[src/rtl/spiker_pkg.sv]
// Shared types and LFSR helper for the rate-coding spike encoder.
// Optional refractory masking is enabled with SPIKE_ENC_REFRACTORY_EN.
package spiker_pkg;

    typedef enum logic [1:0] {
        IDLE,
        HOLD,
        GEN
    } enc_state_t;

    localparam logic [15:0] LFSR_TAPS = 16'hB400;

    function automatic logic [15:0] lfsr_next(input logic [15:0] s);
        return s[0] ? ((s >> 1) ^ LFSR_TAPS) : (s >> 1);
    endfunction

endpackage

[src/rtl/spike_lfsr16.sv]
// 16-bit Galois LFSR, advances one step per cycle when adv is high.
module spike_lfsr16
    import spiker_pkg::*;
#(
    parameter logic [15:0] SEED = 16'hACE1
) (
    input  logic        clk,
    input  logic        rst,
    input  logic        adv,
    output logic [15:0] q
);

    always_ff @(posedge clk or posedge rst) begin
        if (rst) begin
            q <= SEED;
        end else if (adv) begin
            q <= lfsr_next(q);
        end
    end

endmodule

[src/rtl/spike_encoder.sv]
// Rate-coding encoder: one pixel frame in, N_STEPS Bernoulli spike vectors out.
// Define SPIKE_ENC_REFRACTORY_EN to suppress back-to-back spikes per input.
module spike_encoder
    import spiker_pkg::*;
#(
    parameter int          N_INPUTS   = 4,
    parameter int          PIXEL_W    = 8,
    parameter int          N_STEPS    = 10,
    parameter int          STEP_CNT_W = 5,
    parameter logic [15:0] LFSR_SEED  = 16'hACE1
) (
    input  logic                        clk,
    input  logic                        rst,
    input  logic                        pix_valid,
    output logic                        pix_ready,
    input  logic [N_INPUTS*PIXEL_W-1:0] pix_data,
    input  logic                        sample,
    output logic                        sample_ready,
    output logic [N_INPUTS-1:0]         spikes,
    output logic                        frame_done
);

    localparam logic [STEP_CNT_W-1:0] LAST_STEP = STEP_CNT_W'(N_STEPS - 1);
    localparam logic [15:0]           PIX_MASK  = 16'((32'd1 << PIXEL_W) - 1);

    enc_state_t                  state;
    logic [N_INPUTS*PIXEL_W-1:0] pix_q;
    logic [N_INPUTS*PIXEL_W-1:0] src;
    logic [STEP_CNT_W-1:0]       step;
    logic [15:0]                 lfsr_q;
    logic                        load;
    logic                        adv;
    logic [N_INPUTS-1:0]         cmp_vec;
    logic [N_INPUTS-1:0]         gen_vec;

    assign load = (state == IDLE) && pix_valid;
    assign adv  = load || (state == GEN);
    // Vector 0 is drawn in the load cycle, before pix_q holds the frame.
    assign src  = load ? pix_data : pix_q;

    spike_lfsr16 #(
        .SEED(LFSR_SEED)
    ) u_lfsr (
        .clk(clk),
        .rst(rst),
        .adv(adv),
        .q  (lfsr_q)
    );

    for (genvar i = 0; i < N_INPUTS; i++) begin : g_cmp
        localparam int ROT = (3 * i) % 16;
        logic [15:0] rot;
        logic [15:0] pix;
        assign rot        = (lfsr_q << ROT) | (lfsr_q >> ((16 - ROT) % 16));
        assign pix        = 16'(src[i*PIXEL_W +: PIXEL_W]);
        assign cmp_vec[i] = pix > (rot & PIX_MASK);
    end

`ifdef SPIKE_ENC_REFRACTORY_EN
    logic [N_INPUTS-1:0] refr;

    assign gen_vec = load ? cmp_vec : (cmp_vec & ~refr);

    always_ff @(posedge clk or posedge rst) begin
        if (rst) begin
            refr <= '0;
        end else if (adv) begin
            refr <= gen_vec;
        end
    end
`else
    assign gen_vec = cmp_vec;
`endif

    always_ff @(posedge clk or posedge rst) begin
        if (rst) begin
            state        <= IDLE;
            pix_ready    <= 1'b1;
            sample_ready <= 1'b0;
            spikes       <= '0;
            frame_done   <= 1'b0;
            step         <= '0;
            pix_q        <= '0;
        end else begin
            frame_done <= 1'b0;
            unique case (state)
                IDLE: begin
                    if (pix_valid) begin
                        pix_q        <= pix_data;
                        spikes       <= gen_vec;
                        step         <= '0;
                        pix_ready    <= 1'b0;
                        sample_ready <= 1'b1;
                        state        <= HOLD;
                    end
                end
                HOLD: begin
                    if (sample) begin
                        sample_ready <= 1'b0;
                        if (step == LAST_STEP) begin
                            spikes     <= '0;
                            frame_done <= 1'b1;
                            pix_ready  <= 1'b1;
                            state      <= IDLE;
                        end else begin
                            step  <= step + 1'b1;
                            state <= GEN;
                        end
                    end
                end
                GEN: begin
                    spikes       <= gen_vec;
                    sample_ready <= 1'b1;
                    state        <= HOLD;
                end
                default: state <= IDLE;
            endcase
        end
    end

endmodule
[config.mk]
export PLATFORM = ihp-sg13g2
export DESIGN_NAME = spike_encoder
export DESIGN_NICKNAME = d
export VERILOG_FILES = /design/src/rtl/spiker_pkg.sv /design/src/rtl/spike_lfsr16.sv /design/src/rtl/spike_encoder.sv
export SDC_FILE = /design/constraint.sdc
export NUM_CORES = 1
export LEC_CHECK = 0
export BUFFER_PORTS_ARGS = -buffer_cell sg13g2_buf_1
export CAP_MARGIN = 10
export CORE_UTILIZATION = 46
export CTS_CLUSTER_SIZE = 5
export DETAILED_ROUTE_END_ITERATION = 12
export PLACE_DENSITY = 0.78
export SLEW_MARGIN = 20
export SYNTH_ARGS = -nofsm -noshare
export SYNTH_HDL_FRONTEND = slang
export SYNTH_SLANG_ARGS = --single-unit
[constraint.sdc]
create_clock -name clk -period 3.3 [get_ports clk]
set_clock_uncertainty 0.15 [all_clocks]
set_input_delay 0.66 -clock clk [delete_from_list [all_inputs] [get_ports clk]]
set_output_delay 0.66 -clock clk [all_outputs]
set_load 0.02 [all_outputs]
---- Word level (Yosys, flattened, before mapping) ----
Index checks and enable logic that the tools add are counted.
word-level totals
  flip-flop bits (word level) ............. 62
  output and inout bits ................... 7
  word-level logic and storage cells ...... 60
operators by class
  $add $sub $neg .......................... 1
  $lt $le $gt $ge ......................... 4
  equal/unequal tests ..................... 7
  mux-type cells .......................... 24
  bitwise logic cells ..................... 5
  reduce and logical (&&, ||, !) cells .... 11
operators by type and width
  operator                                             number
  > comparator 8 bit                                   4
  2-to-1 mux 32 bit                                    1
  2-to-1 mux 16 bit                                    1
  2-to-1 mux 5 bit                                     3
  2-to-1 mux 4 bit                                     3
  one-hot mux 4 bit (3 select lines)                   1
  AND reduction 4 bit                                  3
  one-hot mux 5 bit (2 select lines)                   1
  2-to-1 mux 1 bit                                     8
  inequality test 2 bit, second input constant         4
  bitwise OR 1 x 8 -> 8 bit, first input constant      1
  bitwise OR 8 x 3 -> 8 bit                            1
  bitwise OR 8 x 6 -> 8 bit                            1
  bitwise OR 8 bit                                     1
  2-to-1 mux 2 bit                                     3
  one-hot mux 2 bit (3 select lines)                   1
  adder 5 x 1 -> 5 bit, second input constant          1
  equality test 5 x 4 -> 1 bit, second input constant  1
  inverter 3 -> 4 bit                                  1
  AND reduction 2 bit                                  2
  one-hot mux 1 bit (3 select lines)                   1
  AND reduction 3 bit                                  1
  nonzero test 3 bit                                   1
  equality test 2 x 1 -> 1 bit, second input constant  1
  6 further kinds                                      6

---- Longest topological paths before layout ----
  depth in word-level cells ............... 6
  depth in mapped cells ................... 10
  depth with buffers taken out ............ 8

---- Cells and area by module ----
Synthesis repeated with hierarchy kept, for this count alone.
unflattened totals
  cell total of the unflattened synthesis .. 455
  area total of the unflattened synthesis .. 7112.0 um^2
by module, submodules not included
  module         times used  cells each  area an instance (um^2)  seq. area each (um^2)
  spike_encoder  1           397         5820.1                   2253.5
  spike_lfsr16   1           58          1291.9                   783.8

---- Least setup slack after synthesis ----
Ideal clock, no wire load.
  path type ............................... in2reg
  from .................................... input port pix_valid
  to ...................................... register spikes[0]
  library setup time ...................... 0.127 ns
  arrival time ............................ 1.617 ns
  required time ........................... 3.023 ns
  path slack .............................. 1.406 ns
  stages .................................. 9
  cell sequence ........................... buf_2 inv_4 nor2_2 buf_8 mux2_2 xnor2_1 nor4_2 a22oi_1 o21ai_1
on the way
  longest elaborated chain between the ends .. 5
RTL lines
  item                                RTL line              source
  from (decl)                         spike_encoder.sv:14   input logic pix_valid,
  logical AND 1 bit                   spike_encoder.sv:36   assign load = (state == IDLE) && pix_valid;
  2-to-1 mux 32 bit                   spike_encoder.sv:39   assign src = load ? pix_data : pix_q;
  > comparator 8 bit                  spike_encoder.sv:56   assign cmp_vec[i] = pix > (rot & PIX_MASK);
  2-to-1 mux 4 bit                    spike_encoder.sv:88   if (pix_valid) begin
  one-hot mux 4 bit (3 select lines)  spike_encoder.sv:86   unique case (state)
  to (signal assigned)                spike_encoder.sv:90   spikes <= gen_vec;
  to (signal assigned)                spike_encoder.sv:112  spikes <= gen_vec;
  to (decl)                           spike_encoder.sv:19   output logic [N_INPUTS-1:0] spikes,
Several ways; a longest one is shown, not always the timed one. The select of a mux whose other input is x is not followed.
A chain may end at the register's enable or synchronous reset.

---- Worst setup path after layout ----
  from .................................... input port pix_valid
  to ...................................... register spikes[2]
The elaborated chain is that of the path after synthesis.

==> flow_metrics.env <==
export IMPL_status="complete, but fails checks"
export IMPL_violations="max-fanout violations"
export IMPL_drive_gt1_share_pct=6.987
export IMPL_max_cap_violations=0
export IMPL_ir_worst_vdd_v=0.007252
export IMPL_wl_per_cell_um=25.97
export IMPL_critPathMaxFanout=8
export IMPL_finalHoldViolCount=0
export IMPL_fmax_mhz=472.5
export IMPL_synthCells=385
export IMPL_fin_setup_tns_ns=0
export IMPL_postCtsSetupBuffers=0
export IMPL_nWellTaps=0
export IMPL_fin_util_pct=53.33
export IMPL_drt_iter0_markers=237
export IMPL_dpl_cell_count=439
export IMPL_cts_tree="built"
export IMPL_grt_pass1_vias=3084
export IMPL_whs_endpoint="u_lfsr.q[2]$_DFFE_PP0P_"
export IMPL_cp_depth=10
export IMPL_antennaDiodeCount=0
export IMPL_io_pins=43
export IMPL_fin_area_mm2=0.007083
export IMPL_period_minus_slack_ns=2.116
export IMPL_nFillCells=767
export IMPL_cts_buffers=17
export IMPL_final_max_slew_viol_count=0
export IMPL_clk_pin_slew_ns=0.03
export IMPL_cts_hold_buf=0
export IMPL_fin_cells=458
export IMPL_fp_dieW_um=152.4
export IMPL_holdCritPathClass="reg2reg"
export IMPL_end_kind="flop"
export IMPL_multi_input_area_mm2=0.002965
export IMPL_cts_root_buf="buf_4"
export IMPL_slowest_stage="mux2_2"
export IMPL_antenna_found_initial=0
export IMPL_grt_ovfl_total=0
export IMPL_r2r_cells=9
export IMPL_synthDistinctLibCells=34
export IMPL_min_period_over_period_pct=64.13
export IMPL_synth_top_area_share_pct=47.91
export IMPL_rows=30
export IMPL_seqCellArea_mm2=0.003037
export IMPL_rsz0062_at_grt="no"
export IMPL_synth_nets=421
export IMPL_drc_errors=0
export IMPL_crit_top_cell="buf_1"
export IMPL_clock_path_buffers=2
export IMPL_worstPathRequired_ns=3.36
export IMPL_die_area_mm2=0.02322
export IMPL_r2r_start="state[1]$_DFFE_PP0P_"
export IMPL_max_stage_delay_ns=0.24
export IMPL_worstMarginPinSlew_ns=0.3404
export IMPL_drv_fanout=1
export IMPL_yosysWarningCount=1
export IMPL_hold_path_depth=2
export IMPL_io_buffers=42
export IMPL_drt_total_wl_um=11890
export IMPL_viasPerCell=6.590
export IMPL_syn_area_mm2=0.006340
export IMPL_die_y_um=152.4
export IMPL_cts_resized=0
export IMPL_hold_ws_ns=0.1426
export IMPL_placed_area_mm2=0.006681
export IMPL_grt_max_degree=17
export IMPL_p_leak_nw=420.3
export IMPL_worstSkewPairLatency_ns=0.33
export IMPL_critical_path_arrival_ns=2.18
export IMPL_slew_headroom_pct=86.43
export IMPL_vias=3018
export IMPL_p_per_area_mw_per_mm2=473.4
export IMPL_syn_area_per_cell_um2=16.47
export IMPL_num_nets_final=494
export IMPL_drtAntennaViolNets=0
export IMPL_cts_sinks=62
export IMPL_synth_seq_cells=62
export IMPL_reg2reg_to="spikes[2]$_DFFE_PP0P_"
export IMPL_synth_seq_area_share_pct=47.91
export IMPL_path_cells="buf_1 > inv_4 > nor2_2 > buf_1 > buf_1 > mux2_2 > xor2_1 > and3_2 > a221oi_1 > o21ai_1"
export IMPL_start_util_pct=47.73
export IMPL_hpwl_um=9296
export IMPL_h_tree_depth=4
export IMPL_synthTopCellsByArea="dfrbpq_1 48%, o21ai_1 7.0%, mux2_1 4.3%, nand2_1 4.0%, a21oi_1 3.9%"
export IMPL_path_class="in2reg"
export IMPL_grt_pass1_wl_um=19500
export IMPL_setup_viol=0
export IMPL_reg2reg_slack_ns=1.23
export IMPL_first_pass_iters=4
export IMPL_min_from="u_lfsr.q[3]$_DFFE_PP0P_"
export IMPL_crit_family="buffers and inverters"
export IMPL_gp_congestion=0.4916
export IMPL_syn2layout_area_growth_pct=11.73
export IMPL_yosysTopAreaCell="dfrbpq_1"
export IMPL_worstSetupStartpointType="input port"
export IMPL_core_mm2=0.01328
export IMPL_cp_num_buf_inv=4
export IMPL_track_usage_pct=7.335
## per-stage QoR
stage               power (mW)  setup slack, ns
CTS                      3.358            1.193
global route             3.568            1.041
finish                   3.353            1.184
global placement         2.729           0.9248
detailed placement       2.769           0.8519
floorplan                2.506            1.195
## state kept, by name, indices dropped and copies added (netlist names)
name	count
step	5
spikes	4
pix_q	32
pix_ready	1
frame_done	1
u_lfsr.q	16
sample_ready	1
state	2
## placed cells by master (no fill, tap or decap)
cell type / count
mux2_2: 6
nor2_1: 19
buf_8: 16
or3_1: 2
a21oi_1: 27
nor3_2: 1
a221oi_1: 4
nand2_1: 35
a21o_1: 7
nand2b_1: 3
nor2b_1: 7
nor4_1: 3
nor2_2: 2
nor3_1: 10
xor2_1: 13
o21ai_1: 49
buf_1: 74
or2_1: 9
and3_1: 10
and2_1: 4
nand3b_1: 1
dfrbpq_1: 62
buf_4: 1
mux2_1: 15
nand3_1: 13
and4_1: 4
nor4_2: 2
inv_1: 26
and3_2: 3
inv_4: 1
nand4_1: 7
a22oi_1: 9
xnor2_1: 13
## kinds of logic after synthesis
group,count (synthesis),share of synthesized area [%]
compound gates,96,14.73
xor+xnor,26,5.953
buf+inv,45,5.324
flops,62,47.91
mux,21,6.182
simple gates,135,19.89
## how the worst max path moves through the flow
stage	from	end	slack [ns]
final	pix_valid	spikes[2]$_DFFE_PP0P_	1.18
after CTS	pix_valid	spikes[2]$_DFFE_PP0P_	1.19
after global routing	state[0]$_DFFE_PP0P_	spikes[3]$_DFFE_PP0P_	1.04
after floorplan	rst	frame_done$_DFF_PP0_	1.19
after detailed placement	pix_valid	spikes[2]$_DFFE_PP0P_	0.85
after global placement	pix_valid	spikes[2]$_DFFE_PP0P_	0.92
## final cells by class
class	instances	area share, %
clock inverters	2	0.1537
clock buffers	17	5.533
repair buffers	74	7.582
inverters	25	1.998
multi-input cells	278	41.85
flip-flops and latches	62	42.88
## synth_stat cells (all sizes together)
library cell / instances
and4: 4
and2: 4
a22oi: 9
xnor2: 13
dfrbpq: 62
a21o: 7
nor4: 5
a221oi: 4
nand3b: 1
mux2: 21
xor2: 13
nand2: 35
a21oi: 27
or3: 2
nor3: 11
inv: 25
and3: 13
buf: 20
nor2b: 7
nand3: 13
nand4: 7
or2: 9
o21ai: 49
nor2: 21
nand2b: 3
## worst register-to-register path: stages (launching register included)
cell and delay [ns]:
dfrbpq_1 0.23, or2_1 0.22, nor2_2 0.23, buf_1 0.20
buf_1 0.23, mux2_2 0.24, xor2_1 0.11, and3_2 0.12
a221oi_1 0.14, o21ai_1 0.07
## layer usage
metal   vias to the layer above  part of all wire, %  track usage, %  routed length (µm)
Metal1                     1546                    -               -                   -
Metal2                     1346                   50           19.01                5995
Metal5                        -                0.017               0                   2
Metal3                      124                   44           11.05                5177
Metal4                        2                  6.0          0.2943                 716
## power by group
part | switching [mW] | internal (mW)
Sequential | 0.151 | 1.48
Clock | 0.212 | 0.366
Combinational | 0.652 | 0.488
Total | 1.02 | 2.34
Note: power is estimated with default switching activity, not from simulation.
